File: src/rtl/display_pkg.sv
// Shared types and constants for the six-digit decimal display:
// FSM states, segment patterns and the BCD correction step.
package display_pkg;

    localparam int NUM_DIGITS = 6;
    localparam int BIN_W      = 20;
    localparam int BCD_W      = 4 * NUM_DIGITS;
    localparam int CNT_W      = 5;

    localparam logic [BIN_W-1:0] MAX_VALUE = 20'd999999;

    typedef enum logic [1:0] {
        IDLE,
        CONVERT,
        UPDATE
    } state_e;

    localparam logic [6:0] SEG_BLANK = 7'h7F;
    localparam logic [6:0] SEG_DASH  = 7'h3F;

    // Index 0 is the rightmost entry.
    localparam logic [9:0][6:0] SEG_DIGITS = {
        7'h10, 7'h00, 7'h78, 7'h02, 7'h12,
        7'h19, 7'h30, 7'h24, 7'h79, 7'h40
    };

    function automatic logic [BCD_W-1:0] bcd_adjust(
        input logic [BCD_W-1:0] b
    );
        logic [BCD_W-1:0] r;
        r = b;
        for (int i = 0; i < NUM_DIGITS; i++) begin
            if (b[4*i +: 4] >= 4'd5) begin
                r[4*i +: 4] = b[4*i +: 4] + 4'd3;
            end
        end
        return r;
    endfunction

endpackage

File: src/rtl/seven_seg_digit.sv
// One BCD digit to an active-low 7-segment pattern.
// Non-decimal codes show as blank.
module seven_seg_digit
    import display_pkg::*;
(
    input  logic [3:0] digit_i,
    input  logic       blank_i,
    output logic [6:0] seg_o
);

    always_comb begin
        seg_o = SEG_BLANK;
        if (!blank_i && (digit_i < 4'd10)) begin
            seg_o = SEG_DIGITS[digit_i];
        end
    end

endmodule

File: src/rtl/decimal_display.sv
// 20-bit binary to six 7-segment digits via sequential shift-add-3,
// with overflow dashes and optional leading-zero blanking.
module decimal_display
    import display_pkg::*;
#(
    parameter bit BLANK_LEADING_ZEROS = 1'b1,
    parameter bit SEG_ACTIVE_LOW      = 1'b1
) (
    input  logic             clock,
    input  logic             reset_n,
    input  logic             start,
    input  logic [BIN_W-1:0] bin,
    output logic             busy,
    output logic             done,
    output logic [6:0]       hex0,
    output logic [6:0]       hex1,
    output logic [6:0]       hex2,
    output logic [6:0]       hex3,
    output logic [6:0]       hex4,
    output logic [6:0]       hex5
);

    localparam logic [6:0] POL_MASK  = SEG_ACTIVE_LOW ? 7'h00 : 7'h7F;
    localparam logic [6:0] BLANK_OUT = SEG_BLANK ^ POL_MASK;

    state_e                       state_q, state_d;
    logic [BIN_W-1:0]             shift_q, shift_d;
    logic [BCD_W-1:0]             bcd_q, bcd_d;
    logic [CNT_W-1:0]             cnt_q, cnt_d;
    logic                         ovf_q, ovf_d;
    logic                         done_q, done_d;
    logic [NUM_DIGITS-1:0][6:0]   hex_q, hex_d;
    logic [NUM_DIGITS-1:0][6:0]   seg_raw;
    logic [NUM_DIGITS-1:0][6:0]   disp;
    logic [NUM_DIGITS-1:0]        blank;

    // A digit blanks while it and every digit above it are zero.
    always_comb begin
        logic run;
        blank = '0;
        run   = BLANK_LEADING_ZEROS;
        for (int i = NUM_DIGITS - 1; i > 0; i--) begin
            run      = run && (bcd_q[4*i +: 4] == 4'd0);
            blank[i] = run;
        end
    end

    for (genvar g = 0; g < NUM_DIGITS; g++) begin : g_digit
        seven_seg_digit u_digit (
            .digit_i (bcd_q[4*g +: 4]),
            .blank_i (blank[g]),
            .seg_o   (seg_raw[g])
        );
    end

    always_comb begin
        disp = '0;
        for (int i = 0; i < NUM_DIGITS; i++) begin
            disp[i] = (ovf_q ? SEG_DASH : seg_raw[i]) ^ POL_MASK;
        end
    end

    always_comb begin
        state_d = state_q;
        shift_d = shift_q;
        bcd_d   = bcd_q;
        cnt_d   = cnt_q;
        ovf_d   = ovf_q;
        done_d  = 1'b0;
        hex_d   = hex_q;
        unique case (state_q)
            IDLE: begin
                if (start) begin
                    shift_d = bin;
                    bcd_d   = '0;
                    cnt_d   = CNT_W'(BIN_W);
                    ovf_d   = (bin > MAX_VALUE);
                    state_d = CONVERT;
                end
            end
            CONVERT: begin
                {bcd_d, shift_d} = {bcd_adjust(bcd_q), shift_q} << 1;
                cnt_d = cnt_q - 5'd1;
                if (cnt_q == 5'd1) begin
                    state_d = UPDATE;
                end
            end
            UPDATE: begin
                hex_d   = disp;
                done_d  = 1'b1;
                state_d = IDLE;
            end
            default: state_d = IDLE;
        endcase
    end

    always_ff @(posedge clock or negedge reset_n) begin
        if (!reset_n) begin
            state_q <= IDLE;
            shift_q <= '0;
            bcd_q   <= '0;
            cnt_q   <= '0;
            ovf_q   <= 1'b0;
            done_q  <= 1'b0;
            hex_q   <= {NUM_DIGITS{BLANK_OUT}};
        end else begin
            state_q <= state_d;
            shift_q <= shift_d;
            bcd_q   <= bcd_d;
            cnt_q   <= cnt_d;
            ovf_q   <= ovf_d;
            done_q  <= done_d;
            hex_q   <= hex_d;
        end
    end

    assign busy = (state_q != IDLE);
    assign done = done_q;
    assign hex0 = hex_q[0];
    assign hex1 = hex_q[1];
    assign hex2 = hex_q[2];
    assign hex3 = hex_q[3];
    assign hex4 = hex_q[4];
    assign hex5 = hex_q[5];

endmodule

File: config.mk
export PLATFORM = asap7
export DESIGN_NAME = decimal_display
export DESIGN_NICKNAME = d
export VERILOG_FILES = /design/src/rtl/display_pkg.sv /design/src/rtl/seven_seg_digit.sv /design/src/rtl/decimal_display.sv
export SDC_FILE = /design/constraint.sdc
export NUM_CORES = 1
export LEC_CHECK = 0
export BUFFER_PORTS_ARGS = -buffer_cell BUFx2_ASAP7_75t_R
export CORE_AREA = 2.5 2.5 16.2 16.4
export CORNER = BC
export CTS_CLUSTER_DIAMETER = 10
export CTS_CLUSTER_SIZE = 12
export DETAILED_ROUTE_END_ITERATION = 10
export DIE_AREA = 0 0 18.7 18.9
export HOLD_SLACK_MARGIN = 3.0
export PLACE_DENSITY = 0.69
export SLEW_MARGIN = 40
export SYNTH_ARGS = -nofsm -noshare
export SYNTH_HDL_FRONTEND = slang
export SYNTH_HIERARCHICAL = 1
export SYNTH_MINIMUM_KEEP_SIZE = 0
export SYNTH_SLANG_ARGS = --single-unit
File: constraint.sdc
# times in ps, capacitances in fF
create_clock -name clock -period 258 [get_ports clock]
set_input_delay 12.9 -clock clock [delete_from_list [all_inputs] [get_ports clock]]
set_output_delay 12.9 -clock clock [all_outputs]
set_load 1 [all_outputs]
File: asap7_excerpts/config.mk
# Some lines of asap7/config.mk
# The design's config.mk overrides what is set with ?=.
export DONT_USE_CELLS          = *x1p*_ASAP7* *xp*_ASAP7*
export DONT_USE_CELLS          += SDF* ICG*
export IO_PLACER_H             ?= M4
export IO_PLACER_V             ?= M5
export PLACE_DENSITY ?= 0.60
export MIN_ROUTING_LAYER       ?= M2
export MIN_CLK_ROUTING_LAYER   ?= M4
export MAX_ROUTING_LAYER       ?= M7
File: asap7_excerpts/tech.lef
# Some lines of asap7/lef/asap7_tech_1x_201209.lef
LAYER M2
  TYPE ROUTING ;
  DIRECTION HORIZONTAL ;
  WIDTH 0.018 ;
  PITCH 0.045 0.036 ;
END M2
LAYER M3
  TYPE ROUTING ;
  DIRECTION VERTICAL ;
  PITCH 0.036 ;
  WIDTH 0.018 ;
END M3
LAYER M4
  TYPE ROUTING ;
  DIRECTION HORIZONTAL ;
  PITCH 0.048 ;
  WIDTH 0.024 ;
END M4
LAYER M5
  TYPE ROUTING ;
  DIRECTION VERTICAL ;
  PITCH 0.048 ;
  WIDTH 0.024 ;
END M5
LAYER M6
  TYPE ROUTING ;
  DIRECTION HORIZONTAL ;
  PITCH 0.064 ;
  WIDTH 0.032 ;
END M6
LAYER M7
  TYPE ROUTING ;
  DIRECTION VERTICAL ;
  PITCH 0.064 ;
  WIDTH 0.032 ;
  TYPE ROUTING ;
  DIRECTION VERTICAL ;
END M7
# Some lines of asap7/lef/asap7sc7p5t_28_R_1x_220121a.lef
SITE asap7sc7p5t
  CLASS CORE ;
  SIZE 0.054 BY 0.270 ;
END asap7sc7p5t
File: asap7_excerpts/setRC.tcl
# Some lines of asap7/setRC.tcl
# Resistance in kohm and capacitance in fF, per um of wire. Final timing uses extracted values instead.
set_layer_rc -layer M2 -resistance 4.62311E-02 -capacitance 1.84542E-01
set_layer_rc -layer M3 -resistance 3.63251E-02 -capacitance 1.53955E-01
set_layer_rc -layer M4 -resistance 2.03083E-02 -capacitance 1.89434E-01
set_layer_rc -layer M5 -resistance 1.93005E-02 -capacitance 1.71593E-01
set_layer_rc -layer M6 -resistance 1.18619E-02 -capacitance 1.76146E-01
set_layer_rc -layer M7 -resistance 1.25311E-02 -capacitance 1.47030E-01
set_wire_rc -signal -resistance 3.23151E-02 -capacitance 1.73323E-01
set_wire_rc -clock -resistance 5.13971E-02 -capacitance 1.44549E-01
File: asap7_excerpts/cells.lib
/* Parts of the Liberty data used for synthesis and timing (excerpt, values as in the source). It
   holds, for a selection of cell families, the type with the most instances after synthesis of the
   first run. Some cells of the worst setup path after synthesis of the first run are included. Some
   of that path's arcs have their delay table, with only the index points near the path's slews and
   loads. Of an arc's conditions, only those that set its delay on the path are kept. The other
   tables are samples, cut to their first index points. Units and nominal conditions, the same in
   each file, are given once. Other cells, attributes and tables are omitted. */
/* asap7/lib/NLDM/asap7sc7p5t_AO_RVT_FF_nldm_211120.lib.gz */
library (asap7sc7p5t_AO_RVT_FF_nldm_211120) {
  delay_model : table_lookup;
  capacitive_load_unit (1,ff);
  leakage_power_unit : "1pW";
  time_unit : "1ps";
  voltage_unit : "1V";
  nom_temperature : 0;
  nom_voltage : 0.77;
  operating_conditions (PVT_0P77V_0C) {
    process : 1;
    temperature : 0;
    voltage : 0.77;
  }
  lu_table_template (delay_template_7x7_x1) {
    variable_1 : input_net_transition;
    variable_2 : total_output_net_capacitance;
  }
  power_lut_template (power_template_7x7_x1) {
    variable_1 : input_transition_time;
    variable_2 : total_output_net_capacitance;
  }
  cell (AO21x1_ASAP7_75t_R) {
    area : 0.08748;
    leakage_power () {
      value : 82.0151;
    }
    pin (Y) {
      direction : output;
      function : "(A1 * A2) + (B)";
      max_capacitance : 46.08;
      timing () {
        related_pin : "B";
        timing_sense : positive_unate;
        timing_type : combinational;
        when : "(!A1 * A2)";
        cell_rise (delay_template_7x7_x1) {
          index_1 ("5, 10, 20, 40");
          index_2 ("0.72, 1.44, 2.88");
          values ( \
            "10.343, 12.4777, 16.3956", \
            "11.8318, 13.9384, 17.8686", \
            "13.9533, 16.1035, 20.0729", \
            "16.7949, 18.9545, 22.9151" \
          );
        }
      }
      internal_power () {
        related_pin : "B";
        when : "(!A1 * !A2)";
        rise_power (power_template_7x7_x1) {
          index_1 ("5, 10");
          index_2 ("0.72, 1.44");
          values ( \
            "0.124563, 0.130423", \
            "0.118582, 0.123404" \
          );
        }
      }
    }
    pin (A1) {
      direction : input;
      capacitance : 0.620008;
      rise_capacitance : 0.620008;
      fall_capacitance : 0.611597;
    }
    pin (A2) {
      direction : input;
      capacitance : 0.634173;
      rise_capacitance : 0.634173;
      fall_capacitance : 0.634001;
    }
    pin (B) {
      direction : input;
      capacitance : 0.634463;
      rise_capacitance : 0.626818;
      fall_capacitance : 0.634463;
    }
  }
  cell (AO221x1_ASAP7_75t_R) {
    area : 0.1458;
    pin (Y) {
      direction : output;
      function : "(A1 * A2) + (B1 * B2) + (C)";
      max_capacitance : 46.08;
      timing () {
        related_pin : "C";
        timing_sense : positive_unate;
        timing_type : combinational;
        when : "(A1 * !A2 * !B1 * !B2)";
        cell_rise (delay_template_7x7_x1) {
          index_1 ("10, 20, 40");
          index_2 ("0.72, 1.44");
          values ( \
            "15.1117, 17.3482", \
            "17.8943, 20.1265", \
            "21.8654, 24.1632" \
          );
        }
      }
    }
    pin (A1) {
      direction : input;
      capacitance : 0.524398;
      rise_capacitance : 0.51688;
      fall_capacitance : 0.524398;
    }
    pin (A2) {
      direction : input;
      capacitance : 0.490212;
      rise_capacitance : 0.487368;
      fall_capacitance : 0.490212;
    }
    pin (B1) {
      direction : input;
      capacitance : 0.570435;
      rise_capacitance : 0.570421;
      fall_capacitance : 0.570435;
    }
    pin (B2) {
      direction : input;
      capacitance : 0.537586;
      rise_capacitance : 0.537586;
      fall_capacitance : 0.532511;
    }
    pin (C) {
      direction : input;
      capacitance : 0.534412;
      rise_capacitance : 0.526688;
      fall_capacitance : 0.534412;
    }
  }
}
/* asap7/lib/NLDM/asap7sc7p5t_INVBUF_RVT_FF_nldm_220122.lib.gz */
library (asap7sc7p5t_INVBUF_RVT_FF_nldm_211120) {
  cell (INVx1_ASAP7_75t_R) {
    area : 0.04374;
    leakage_power () {
      value : 32.6162;
    }
    pin (Y) {
      direction : output;
      function : "!A";
      max_capacitance : 46.08;
    }
    pin (A) {
      direction : input;
      capacitance : 0.683716;
      rise_capacitance : 0.683678;
      fall_capacitance : 0.683716;
    }
  }
}
/* asap7/lib/NLDM/asap7sc7p5t_SIMPLE_RVT_FF_nldm_211120.lib.gz */
library (asap7sc7p5t_SIMPLE_RVT_FF_nldm_250407) {
  lu_table_template (delay_template_7x7) {
    variable_1 : input_net_transition;
    variable_2 : total_output_net_capacitance;
  }
  cell (AND3x1_ASAP7_75t_R) {
    area : 0.08748;
    pin (Y) {
      direction : output;
      function : "(A * B * C)";
      max_capacitance : 46.08;
      timing () {
        related_pin : "B";
        timing_sense : positive_unate;
        timing_type : combinational;
        cell_rise (delay_template_7x7) {
          index_1 ("5, 10, 20");
          index_2 ("0.72, 1.44");
          values ( \
            "16.7725, 19.377", \
            "17.7186, 20.3156", \
            "19.5793, 22.1907" \
          );
        }
      }
    }
    pin (A) {
      direction : input;
      capacitance : 0.653322;
      rise_capacitance : 0.652422;
      fall_capacitance : 0.653322;
    }
    pin (B) {
      direction : input;
      capacitance : 0.612447;
      rise_capacitance : 0.612447;
      fall_capacitance : 0.601276;
    }
    pin (C) {
      direction : input;
      capacitance : 0.645417;
      rise_capacitance : 0.645417;
      fall_capacitance : 0.633478;
    }
  }
  cell (AND4x2_ASAP7_75t_R) {
    area : 0.11664;
    pin (Y) {
      direction : output;
      function : "(A * B * C * D)";
      max_capacitance : 92.16;
      timing () {
        related_pin : "C";
        timing_sense : positive_unate;
        timing_type : combinational;
        cell_rise (delay_template_7x7) {
          index_1 ("5, 10, 20, 40, 80");
          index_2 ("1.44, 2.88, 5.76");
          values ( \
            "25.9816, 29.2532, 34.5815", \
            "26.7633, 30.035, 35.3594", \
            "28.2123, 31.4812, 36.802", \
            "30.7819, 34.1187, 39.4937", \
            "34.9204, 38.3055, 43.7249" \
          );
        }
      }
    }
    pin (A) {
      direction : input;
      capacitance : 0.656848;
      rise_capacitance : 0.655768;
      fall_capacitance : 0.656848;
    }
    pin (B) {
      direction : input;
      capacitance : 0.613642;
      rise_capacitance : 0.613642;
      fall_capacitance : 0.602716;
    }
    pin (C) {
      direction : input;
      capacitance : 0.611367;
      rise_capacitance : 0.611367;
      fall_capacitance : 0.600087;
    }
    pin (D) {
      direction : input;
      capacitance : 0.629098;
      rise_capacitance : 0.629098;
      fall_capacitance : 0.616871;
    }
  }
  cell (AND5x2_ASAP7_75t_R) {
    area : 0.2916;
    pin (Y) {
      direction : output;
      function : "(A * B * C * D * E)";
      max_capacitance : 368.64;
      timing () {
        related_pin : "C";
        timing_sense : positive_unate;
        timing_type : combinational;
        cell_rise (delay_template_7x7) {
          index_1 ("20, 40, 80");
          index_2 ("5.76, 11.52");
          values ( \
            "37.1542, 46.2272", \
            "39.9839, 49.1504", \
            "43.9244, 53.265" \
          );
        }
      }
    }
    pin (A) {
      direction : input;
      capacitance : 1.08663;
      rise_capacitance : 1.08328;
      fall_capacitance : 1.08663;
    }
    pin (B) {
      direction : input;
      capacitance : 1.0386;
      rise_capacitance : 1.0386;
      fall_capacitance : 1.00759;
    }
    pin (C) {
      direction : input;
      capacitance : 1.07039;
      rise_capacitance : 1.07039;
      fall_capacitance : 1.03911;
    }
    pin (D) {
      direction : input;
      capacitance : 1.03709;
      rise_capacitance : 1.03709;
      fall_capacitance : 1.00225;
    }
    pin (E) {
      direction : input;
      capacitance : 1.02537;
      rise_capacitance : 1.02537;
      fall_capacitance : 0.990492;
    }
  }
}
/* asap7/lib/NLDM/asap7sc7p5t_SEQ_RVT_FF_nldm_220123.lib */
library (asap7sc7p5t_SEQ_RVT_FF_nldm_220123) {
  lu_table_template (delay_template_7x7) {
    variable_1 : input_net_transition;
    variable_2 : total_output_net_capacitance;
  }
  power_lut_template (passive_power_template_7x1) {
    variable_1 : input_transition_time;
  }
  cell (DFFASRHQNx1_ASAP7_75t_R) {
    area : 0.37908;
    leakage_power () {
      value : 190.671;
    }
    pin (QN) {
      direction : output;
      function : "IQN";
      max_capacitance : 46.08;
      timing () {
        related_pin : "CLK";
        timing_sense : non_unate;
        timing_type : rising_edge;
        cell_rise (delay_template_7x7) {
          index_1 ("5, 10");
          index_2 ("2.88, 5.76");
          values ( \
            "46.3054, 55.9834", \
            "47.8334, 57.5094" \
          );
        }
      }
    }
    pin (CLK) {
      direction : input;
      capacitance : 0.503152;
      rise_capacitance : 0.503152;
      fall_capacitance : 0.502958;
      internal_power () {
        when : "(!D * !RESETN * !SETN * !QN)";
        rise_power (passive_power_template_7x1) {
          index_1 ("5, 10");
          values ( \
            "0.3345, 0.32966" \
          );
        }
      }
    }
    pin (D) {
      direction : input;
      capacitance : 0.623429;
      rise_capacitance : 0.623429;
      fall_capacitance : 0.620511;
    }
    pin (RESETN) {
      direction : input;
      capacitance : 0.802909;
      rise_capacitance : 0.802909;
      fall_capacitance : 0.800303;
    }
    pin (SETN) {
      direction : input;
      capacitance : 1.16446;
      rise_capacitance : 1.16211;
      fall_capacitance : 1.16446;
    }
    ff (IQN,IQNN) {
      clear : "!SETN";
      clocked_on : "CLK";
      next_state : "!D";
      preset : "!RESETN";
    }
  }
}
Use of the excerpt's cells after synthesis of the first run
{"cell": "INVx1", "n": 115, "area_um2": 5.030}
{"cell": "AO21x1", "n": 105, "area_um2": 9.185}
{"cell": "DFFASRHQNx1", "n": 95, "area_um2": 36.013}
{"cell": "AND3x1", "n": 14, "area_um2": 1.225}
{"cell": "AO221x1", "n": 6, "area_um2": 0.875}
{"cell": "AND4x2", "n": 4, "area_um2": 0.467}
{"cell": "AND5x2", "n": 1, "area_um2": 0.292}
{"cell": "types not in the excerpt (26)", "n": 327, "area_um2": 33.067}
{"cell": "total", "n": 667, "area_um2": 86.153}

Cell delays on the worst setup path before layout of the first run
No wires, ideal clock.
{"block": "synth_launch", "path_kind": "register to register", "launch_clock_arrival_ps": 0.0}
{"cell": "DFFASRHQNx1", "pins": "CLK->QN", "edge_in_out": "rise->rise", "input_transition_ps": 0.0, "output_load_fF": 3.73, "arc_delay_ps": 47.6, "t_out_ps": 47.6}
{"cell": "AND4x2", "pins": "C->Y", "edge_in_out": "rise->rise", "input_transition_ps": 32.2, "output_load_fF": 4.84, "arc_delay_ps": 36.7, "t_out_ps": 84.4}
{"cell": "AND5x2", "pins": "C->Y", "edge_in_out": "rise->rise", "input_transition_ps": 22.7, "output_load_fF": 3.77, "arc_delay_ps": 34.4, "t_out_ps": 118.8}
{"cell": "AND4x2", "pins": "C->Y", "edge_in_out": "rise->rise", "input_transition_ps": 19.4, "output_load_fF": 4.30, "arc_delay_ps": 34.0, "t_out_ps": 152.8}
{"cell": "AND4x2", "pins": "C->Y", "edge_in_out": "rise->rise", "input_transition_ps": 21.2, "output_load_fF": 3.69, "arc_delay_ps": 33.1, "t_out_ps": 185.9}
{"cell": "AO21x1", "pins": "B->Y", "edge_in_out": "rise->rise", "input_transition_ps": 19.4, "output_load_fF": 1.09, "arc_delay_ps": 14.9, "t_out_ps": 200.8}
{"cell": "AO221x1", "pins": "C->Y", "edge_in_out": "rise->rise", "input_transition_ps": 10.6, "output_load_fF": 0.61, "arc_delay_ps": 14.9, "t_out_ps": 215.8}
{"cell": "AND3x1", "pins": "B->Y", "edge_in_out": "rise->rise", "input_transition_ps": 9.4, "output_load_fF": 0.63, "arc_delay_ps": 17.3, "t_out_ps": 233.0}
{"cell": "AO21x1", "pins": "B->Y", "edge_in_out": "rise->rise", "input_transition_ps": 8.8, "output_load_fF": 0.62, "arc_delay_ps": 11.2, "t_out_ps": 244.2}
{"block": "synth_path_end", "arrival_ps": 244.2, "required_ps": 243.2, "path_slack_ps": -1.0}

==> summary.txt, run 1 <==
Synth
  – Fraction of synthesized cell area taken by the top area cell type: 0.418
  – Cell type with the largest total area after synthesis: DFFASRHQNx1
  – Count of cell types in the netlist: 33
  – Netlist area before placement: 86.2 µm²
  – Cell types occupying the most area after synthesis: DFFASRHQNx1 42%, AO21x1 11%, OR3x1 6.4%
  – Number of register bits inferred by synthesis: 95
  – Async SR Flop Fraction: 1.00
  – Number of synthesis warnings: 38
  – Most used DFF post-synth: DFFASRHQNx1
  – Sequential share of the synthesized area: 0.418
  – Cell count after synthesis: 667
  – Mean cell area of the mapped netlist: 0.129 µm²

Layout
  – Post-layout nets: 888
  – Number of antenna diodes: 0
  – Most common cell after layout, fill and taps aside: INVx1
  – Commonest non-fill, non-tap cells in the layout: 115 x INVx1, 113 x BUFx2, 105 x AO21x1, 95 x DFFASRHQNx1, 95 x TIEHIx1
  – Layout Utilization: 0.548
  – Share of layout cells above drive strength 1: 0.318
  – Area added between synthesis and finish: 17.4%
  – # fillers: 978

Pwr
  – Sequential share of power: 0.306
  – Power density cells: 33800 nW/µm²
  – Share of power burned in combinational logic: 0.600
  – Proportion of total power due to net switching: 0.396
  – Worst IR drop on VDD: 0.00698 V
  – Leakage power summed over all cells: 51.0 nW
  – Internal power: 2.06 mW
  – Switching power of the nets: 1.35 mW
  – Clock share of power: 0.093

Routing
  – Iter 0 DRT Violations: 179
  – Routed length on M2: 726 µm
  – Length of routed M3 wiring: 856 µm
  – Wire length on M4: 154 µm
  – Detail-routed net length per standard cell: 1.84 µm
  – Via/cell ratio: 6.89
  – First-pass iteration count of the detailed router: 3
  – Post-route DRC violation count: 0
  – Total routed wirelength: 1780 µm
  – Post-route ant nets: 0
  – Via count: 6688

Worst setup path
  – Critical setup path kind: register to register
  – Number of cells on the worst reg-to-reg path: 8
  – Element type at the critical path end: register
  – Worst reg2reg startpoint: bcd_q[23]
  – Endpoint of the worst register-to-register path: hex1[6]
  – Required time of the critical path: 294 ps
  – R2R setup slack: 7 ps
  – Termination of the worst setup path: hex1[6]
  – Arrival time of data at the critical path endpoint: 287 ps
  – Startpoint class of the critical path: register
  – Critical Path Fanout Max: 6
  – Setup crit start: bcd_q[23]

STA
  – Setup TNS: 0 ps
  – Portion of the clock cycle consumed by the worst path in the final layout: 0.971
  – Final setup vio count: 0
  – Smallest hold slack: 3.18 ps
  – Unrepaired setup endpoints after global routing: false
  – Fmax: 3.99 GHz
  – Slew Limit Fails: 0
  – Slew headroom: 0.652
  – Worst setup slack after layout: 7.38 ps
  – Number of hold violations in the final report: 0
  – Worst-margin pin slew: 111 ps
  – Maximum clock skew at final layout: 5.52 ps
  – Final min period: 251 ps

CTS
  – Clock buffers created by TritonCTS: 9
  – Clock latency at the later pin of the worst-skew pair: 52 ps
  – Root buf cell: BUFx4
  – Number of gates resized after cts: 0
  – H-tree Lvls: 3
  – Clock tree from TritonCTS: done
  – Clock Path Buffers: 2
  – Clock sink total: 95
  – Clock slew at reported path FFs: 23 ps

Outcome
  – Result of the run: finished, final reports clean

Floorplanning
  – Overall die area: 353 µm²
  – Number of placed I/O pins: 67
  – Initial Util: 0.467
  – Overall die height: 18.9 µm
  – Total core area: 184 µm²
  – Die Span X: 18.7 µm
  – Number of rows in the core area: 50

Job
  – Maximum Capacitance Violations: 0

Worst hold path
  – Class of the worst hold path: primary input to async pin

Global route
  – Total Routing Usage GR: 0.0605
  – Vias in the first global route: 6080
  – Overflow left after global routing: 0
  – First-pass GRT wire length: 2920 µm
  – Largest net degree at the start of global routing: 49

Placement
  – Weighted congestion reported at the end of routability-driven placement: 0.548
  – Half-perimeter wire length after placement: 1270 µm
  – Post-place setup slack: 12.8 ps
  – Count of input and output buffers: 66
==> sequential cells by signal, indices dropped and copies added (netlist names) <==
name and flops:
bcd_q 24, shift_q 20, hex0 7, hex1 7
hex2 7, hex3 7, hex4 7, hex5 7
cnt_q 5, state_q 2, done 1, ovf_q 1
==> stage by stage <==
step	total power, mW	cells	instance area [µm²]
2_1_floorplan	2.83	766	90.5
3_3_place_gp	3.06	907	95.9
3_5_place_dp	3.10	907	95.9
4_1_cts	3.43	970	101
5_1_grt	3.56	970	101
6_report	3.42	970	101
==> critical path, stage by stage (launching register included) <==
cell	delay [ps]
DFFASRHQNx1	53
AND4x2	31
AND5x2	35
AND4x2	29
AND4x2	27
AO21x1	14
AO221x1	16
AND3x1	18
AO21x1	12
==> synth_stat cells (all sizes together), types with 6 or more instances <==
cell type	n
AO32	22
OR3	63
AO22	6
AOI21	19
NAND2	17
INV	121
AND3	14
BUF	46
AND2	13
OR2	13
NOR2	9
AO221	6
OA21	47
OA211	31
XNOR2	6
AO21	108
AND4	8
DFFASRHQN	95
OAI21	10
==> what timing repair did <==
item                                    CTS  global route
hold buffers                             47             0
endpoints found under the hold margin    43             0
setup buffers                             0             0
endpoints found under the setup margin    0             0
==> worst min path at each step <==
stage	startpoint	to	slack, ps	cells past startpoint
2_1_floorplan	reset_n	hex0[0]	-13	0
3_3_place_gp	bin[0]	shift_q[0]	27	2
3_5_place_dp	bin[0]	shift_q[0]	27	2
4_1_cts	reset_n	bcd_q[21]	3	4
5_1_grt	reset_n	bcd_q[23]	4	4
6_report	reset_n	bcd_q[21]	3	4
==> layer usage <==
metal / up-vias / track usage
M7: - / 0
M6: 0 / 0
M5: 4 / 0.0158
M4: 38 / 0.0165
M3: 352 / 0.118
M2: 3703 / 0.144
M1: 2591 / -
==> power by group through the flow <==
stage | Sequential [mW] | Combinational (mW) | Clock, mW
after floorplan | 1.04 | 1.78 | 0
after global placement | 1.06 | 2.00 | 0
after detailed placement | 1.06 | 2.04 | 0
after CTS | 1.05 | 2.06 | 0.324
after global routing | 1.06 | 2.16 | 0.338
final | 1.05 | 2.05 | 0.319
==> final cells by class <==
type / count / area, µm² / area share
Clock buffer: 10 / 1.09 / 0.0108
Clock inverter: 6 / 0.714 / 0.00707
Inverter: 121 / 5.47 / 0.0541
Multi-Input combinational cell: 403 / 40.3 / 0.399
Sequential cell: 95 / 36.0 / 0.356
Tap cell: 100 / 2.92 / 0.0288
Tie cell: 101 / 4.42 / 0.0437
Timing Repair Buffer: 134 / 10.2 / 0.101
==> cells by family after synthesis <==
group / Yosys count / synth area share
DFF: 95 / 0.418
xor gates and xnor gates: 6 / 0.0112
buffers and inverters: 167 / 0.113
and+or+nand+nor: 145 / 0.155
AOI/OAI and AO/OA: 252 / 0.301
other: 2 / 0.00102
(Power assumes the default switching activity.)
==> run 2, diff against run 1 <==
CORE_AREA = 2.5 2.5 19.6 19.8   (was 2.5 2.5 16.2 16.4)
DIE_AREA = 0 0 22.1 22.3   (was 0 0 18.7 18.9)
PLACE_DENSITY = default   (was 0.69)
==> summary.txt, run 2 (synthesis gave the netlist of run 1 again) <==
CTS
  – Count of hold-fix buffers inserted at cts: 49
  – Number of gates resized after cts: 0
  – Clock slew at reported path FFs: 23 ps
  – Clock latency at the later pin of the worst-skew pair: 50 ps
  – Clock buffers created by TritonCTS: 9
  – Number of buffers inserted to repair setup after CTS: 0
  – H-tree Lvls: 3
  – Root buf cell: BUFx4
  – Clock tree from TritonCTS: done
  – Clock Path Buffers: 2
  – Clock sink total: 95

Layout
  – Biggest registers after layout: bcd_q x24, shift_q x20
  – Post-layout nets: 890
  – Number of antenna diodes: 0
  – Layout Utilization: 0.354
  – Register ranked first by flip-flop count: bcd_q
  – Flip-flop count of the largest register, all copies and words added: 24
  – Finished Cell Area: 102 µm²
  – Fin cells: 997
  – # fillers: 1439
  – Area added between synthesis and finish: 18.8%
  – Share of layout cells above drive strength 1: 0.319
  – Commonest non-fill, non-tap cells in the layout: 115 x INVx1, 115 x BUFx2, 105 x AO21x1, 95 x DFFASRHQNx1, 95 x TIEHIx1

Pwr
  – Power density cells: 33400 nW/µm²
  – Power consumption: 3.42 mW
  – Worst IR drop on VDD: 0.00577 V
  – Leakage power summed over all cells: 51.2 nW

Floorplanning
  – Overall die area: 493 µm²
  – Overall die height: 22.3 µm
  – Number of placed I/O pins: 67
  – Number of rows in the core area: 63
  – Initial Util: 0.298
  – Total core area: 289 µm²
  – Die Span X: 22.1 µm

Placement
  – Placement Cell Area: 96.7 µm²
  – Weighted congestion reported at the end of routability-driven placement: 0.523
  – Count of placed standard cells including taps: 933
  – Count of input and output buffers: 66
  – Half-perimeter wire length after placement: 1280 µm
  – Post-place setup slack: 19.7 ps

STA
  – Maximum clock skew at final layout: 3.95 ps
  – Setup TNS: 0 ps
  – Final min period: 242 ps
  – Final setup vio count: 0
  – Number of hold violations in the final report: 0
  – Unrepaired setup endpoints after global routing: false
  – Smallest hold slack: 7.78 ps
  – Worst setup slack after layout: 15.9 ps
  – Slew Limit Fails: 0
  – Worst-margin pin slew: 103 ps
  – Portion of the clock cycle consumed by the worst path in the final layout: 0.938
  – Fmax: 4.13 GHz
  – Slew headroom: 0.678

Routing
  – Iter 0 DRT Violations: 225
  – Total routed wirelength: 1860 µm
  – First-pass iteration count of the detailed router: 3
  – Via count: 6641
  – Post-route DRC violation count: 0
  – Detail-routed net length per standard cell: 1.87 µm
  – Via/cell ratio: 6.66
  – Post-route ant nets: 0

Outcome
  – Result of the run: finished, final reports clean

Global route
  – Total Routing Usage GR: 0.0456
  – First-pass GRT wire length: 3020 µm
  – Largest net degree at the start of global routing: 44
  – Vias in the first global route: 5887
  – Overflow left after global routing: 0

Worst setup path
  – CP max stage cell: DFFASRHQNx1
  – Worst path most repeated cell: AND4x2
  – Critical Path Fanout Max: 5
  – Arrival time of data at the critical path endpoint: 281 ps
  – Element type at the critical path end: register
  – Startpoint class of the critical path: register
  – Critical setup path kind: register to register
  – Delay of the slowest cell on the worst path: 53 ps
  – Worst reg2reg startpoint: bcd_q[20]
  – CP Cell Sequence: AND4x2 > AND5x2 > AND4x2 > AND4x2 > AO21x1 > AO221x1 > AND3x1 > AO21x1
  – Setup crit start: bcd_q[20]
  – Required time of the critical path: 297 ps

Job
  – Maximum Capacitance Violations: 0

Worst hold path
  – Class of the worst hold path: primary input to register
  – Worst hold start: bin[0]
==> run 2: cell count changes in the layout (fill, tap and decap cells not counted) <==
| cell | before | now |
|---|---|---|
| BUFx2 | 113 | 115 |
| INVx3 | 4 | 2 |
| BUFx12 | 0 | 1 |
| BUFx3 | 19 | 18 |
| BUFx6f | 2 | 3 |
| BUFx8 | 1 | 0 |
| CKINVDCx6p67 | 0 | 1 |
| INVx4 | 3 | 4 |
| INVx5 | 1 | 0 |
==> run 2: critical path: cells and delay by family, from the launching register on <==
family / cells / cell delay, ps
AOI/OAI and AO/OA: 3 / 41
and+or+nand+nor: 5 / 136
DFF: 1 / 53
==> run 2: final timing paths <==
kind                               to  slack, ps  cells past startpoint
max in group asynchronous     hex5[1]        183                      5
max reg2reg                   hex1[6]         16                      8
min in group asynchronous     hex3[2]          9                      4
min                        shift_q[0]          8                      5
min reg2reg                shift_q[4]         39                      1
max                           hex1[6]         16                      8
==> run 2: area by class of cell <==
type	count	area [µm²]	share of cell area
Multi-Input combinational cell	403	40.3	0.394
Sequential cell	95	36.0	0.352
Timing Repair Buffer	136	10.4	0.102
Inverter	121	5.47	0.0534
Tie cell	101	4.42	0.0432
Tap cell	126	3.67	0.0359
Clock buffer	10	1.15	0.0113
Clock inverter	5	0.904	0.00883
==> run 2: metal layers <==
metal / routed length (µm) / up-vias / GRT usage
M1: - / 2594 / -
M4: 177 / 30 / 0.0183
M2: 819 / 3705 / 0.114
M3: 835 / 312 / 0.0830
M6: 0 / 0 / 0
M5: 27 / 0 / 0.00761
M7: 0 / - / 0
==> run 2: report_power, final <==
| group | internal (mW) | leakage [nW] | total [mW] | switching (mW) |
|---|---|---|---|---|
| Sequential | 0.867 | 10.4 | 1.05 | 0.179 |
| Combinational | 1.08 | 39.6 | 2.04 | 0.961 |
| Clock | 0.125 | 1.29 | 0.333 | 0.208 |
==> run 3, diff against run 2 <==
clock period = 280 ps   (was 258 ps; I/O delays follow)
==> summary.txt, run 3 (synthesis gave the netlist of run 1 again) <==
Placement
  – Count of placed standard cells including taps: 928
  – Count of input and output buffers: 66
  – Half-perimeter wire length after placement: 1290 µm
  – Weighted congestion reported at the end of routability-driven placement: 0.525

Layout
  – Number of antenna diodes: 0
  – Biggest registers after layout: bcd_q x24, shift_q x20
  – Share of layout cells above drive strength 1: 0.314
  – Commonest non-fill, non-tap cells in the layout: 115 x INVx1, 113 x BUFx2, 105 x AO21x1, 95 x DFFASRHQNx1, 95 x TIEHIx1
  – Flip-flop count of the largest register, all copies and words added: 24
  – Fin cells: 991
  – Most common cell after layout, fill and taps aside: INVx1
  – Register ranked first by flip-flop count: bcd_q
  – Post-layout nets: 883
  – Area added between synthesis and finish: 18.0%

Worst hold path
  – Class of the worst hold path: primary input to async pin

STA
  – Slew Limit Fails: 0
  – Slew headroom: 0.496
  – Setup TNS: 0 ps
  – Final min period: 263 ps
  – Portion of the clock cycle consumed by the worst path in the final layout: 0.938
  – Fmax: 3.81 GHz
  – Number of hold violations in the final report: 0
  – Worst-margin pin slew: 161 ps
  – Unrepaired setup endpoints after global routing: false
  – Final setup vio count: 0
  – Maximum clock skew at final layout: 3.54 ps
  – Smallest hold slack: 4.09 ps

Worst setup path
  – Critical Path Fanout Max: 7
  – Critical setup path kind: register to register
  – Arrival time of data at the critical path endpoint: 302 ps
  – Required time of the critical path: 319 ps
  – Startpoint class of the critical path: register
  – Element type at the critical path end: register

CTS
  – Clock slew at reported path FFs: 22 ps
  – H-tree Lvls: 3
  – Clock sink total: 95
  – Root buf cell: BUFx4
  – Clock buffers created by TritonCTS: 9
  – Number of buffers inserted to repair setup after CTS: 0
  – Clock tree from TritonCTS: done
  – Number of gates resized after cts: 0
  – Clock latency at the later pin of the worst-skew pair: 50 ps
  – Clock Path Buffers: 2

Routing
  – First-pass iteration count of the detailed router: 4
  – Total routed wirelength: 1840 µm
  – Via/cell ratio: 6.68
  – Post-route ant nets: 0
  – Detail-routed net length per standard cell: 1.86 µm
  – Via count: 6620
  – Post-route DRC violation count: 0
  – Iter 0 DRT Violations: 143

Pwr
  – Proportion of total power due to net switching: 0.390
  – Clock share of power: 0.106
  – Switching power of the nets: 1.24 mW
  – Worst IR drop on VDD: 0.00509 V
  – Power density cells: 31100 nW/µm²
  – Internal power: 1.93 mW
  – Leakage power summed over all cells: 50.7 nW
  – Sequential share of power: 0.306
  – Share of power burned in combinational logic: 0.589

Global route
  – Overflow left after global routing: 0
  – First-pass GRT wire length: 2980 µm
  – Total Routing Usage GR: 0.0453
  – Largest net degree at the start of global routing: 64
  – Vias in the first global route: 5940

Floorplanning
  – Die Span X: 22.1 µm
  – Overall die height: 22.3 µm
  – Number of rows in the core area: 63
  – Overall die area: 493 µm²
  – Total core area: 289 µm²
  – Number of placed I/O pins: 67
  – Initial Util: 0.298

Outcome
  – Result of the run: finished, final reports clean

Job
  – Maximum Capacitance Violations: 0
==> run 3: changes by cell type in the layout (fill, tap and decap cells not counted), sizes merged <==
cell and change:
BUF -5, CKINVDC -1
==> run 3: worst paths after layout <==
kind                                  from         end  slack [ps]  cells after the start
worst max-delay path             bcd_q[20]     hex1[6]          17                      8
worst min-delay path               reset_n     hex5[3]           4                      4
worst max register to register   bcd_q[20]     hex1[6]          17                      8
worst min register to register  shift_q[4]  shift_q[4]          39                      1
max in group asynchronous          reset_n     hex1[3]         213                      4
min in group clock                  bin[0]  shift_q[0]           9                      5
==> run 3: metal layers <==
layer | global-route usage | wire length [µm]
M7 | 0 | 0
M6 | 0 | 0
M5 | 0.0102 | 34
M4 | 0.0157 | 164
M3 | 0.0881 | 885
M2 | 0.106 | 755
==> run 3: layout make-up <==
| cell class | instances | area, µm² |
|---|---|---|
| clock buffers | 12 | 1.50 |
| inverters | 121 | 5.47 |
| well taps | 126 | 3.67 |
| flip-flops and latches | 95 | 36.0 |
| fillers | 1430 | 188 |
| multi-input cells | 403 | 40.3 |
| tie cells | 101 | 4.42 |
| clock inverters | 4 | 0.627 |
| repair buffers | 129 | 9.70 |
==> run 3: stage by stage <==
stage | worst slack (ps) | util | power, mW | cell area, µm²
2_1_floorplan | 21.0 | - | 2.61 | 90.5
3_3_place_gp | 20.2 | 0.332 | 2.83 | 96.1
3_5_place_dp | 17.7 | 0.332 | 2.84 | 96.1
4_1_cts | 16.8 | 0.351 | 3.19 | 102
5_1_grt | 10.3 | 0.351 | 3.31 | 102
6_report | 17.5 | 0.351 | 3.16 | 102
==> run 3: power groups by stage <==
stage,Sequential [mW],Clock [mW],Combinational [mW]
5_1_grt,0.983,0.356,1.97
2_1_floorplan,0.962,0,1.64
3_3_place_gp,0.980,0,1.85
4_1_cts,0.967,0.342,1.88
3_5_place_dp,0.982,0,1.86
6_report,0.967,0.334,1.86
==> run 3: what timing repair did <==
action / 4_1_cts / 5_1_grt
hold buffers: 47 / 0
hold endpoints to repair: 101 / 0
endpoints found under the setup margin: 0 / 0
==> run 3: worst max-delay path: stages, from the launching register on <==
cell and delay [ps]:
DFFASRHQNx1 52, AND4x2 32, AND5x2 35, AND4x2 36
AND4x2 35, AO21x1 16, AO221x1 15, AND3x1 18
AO21x1 12
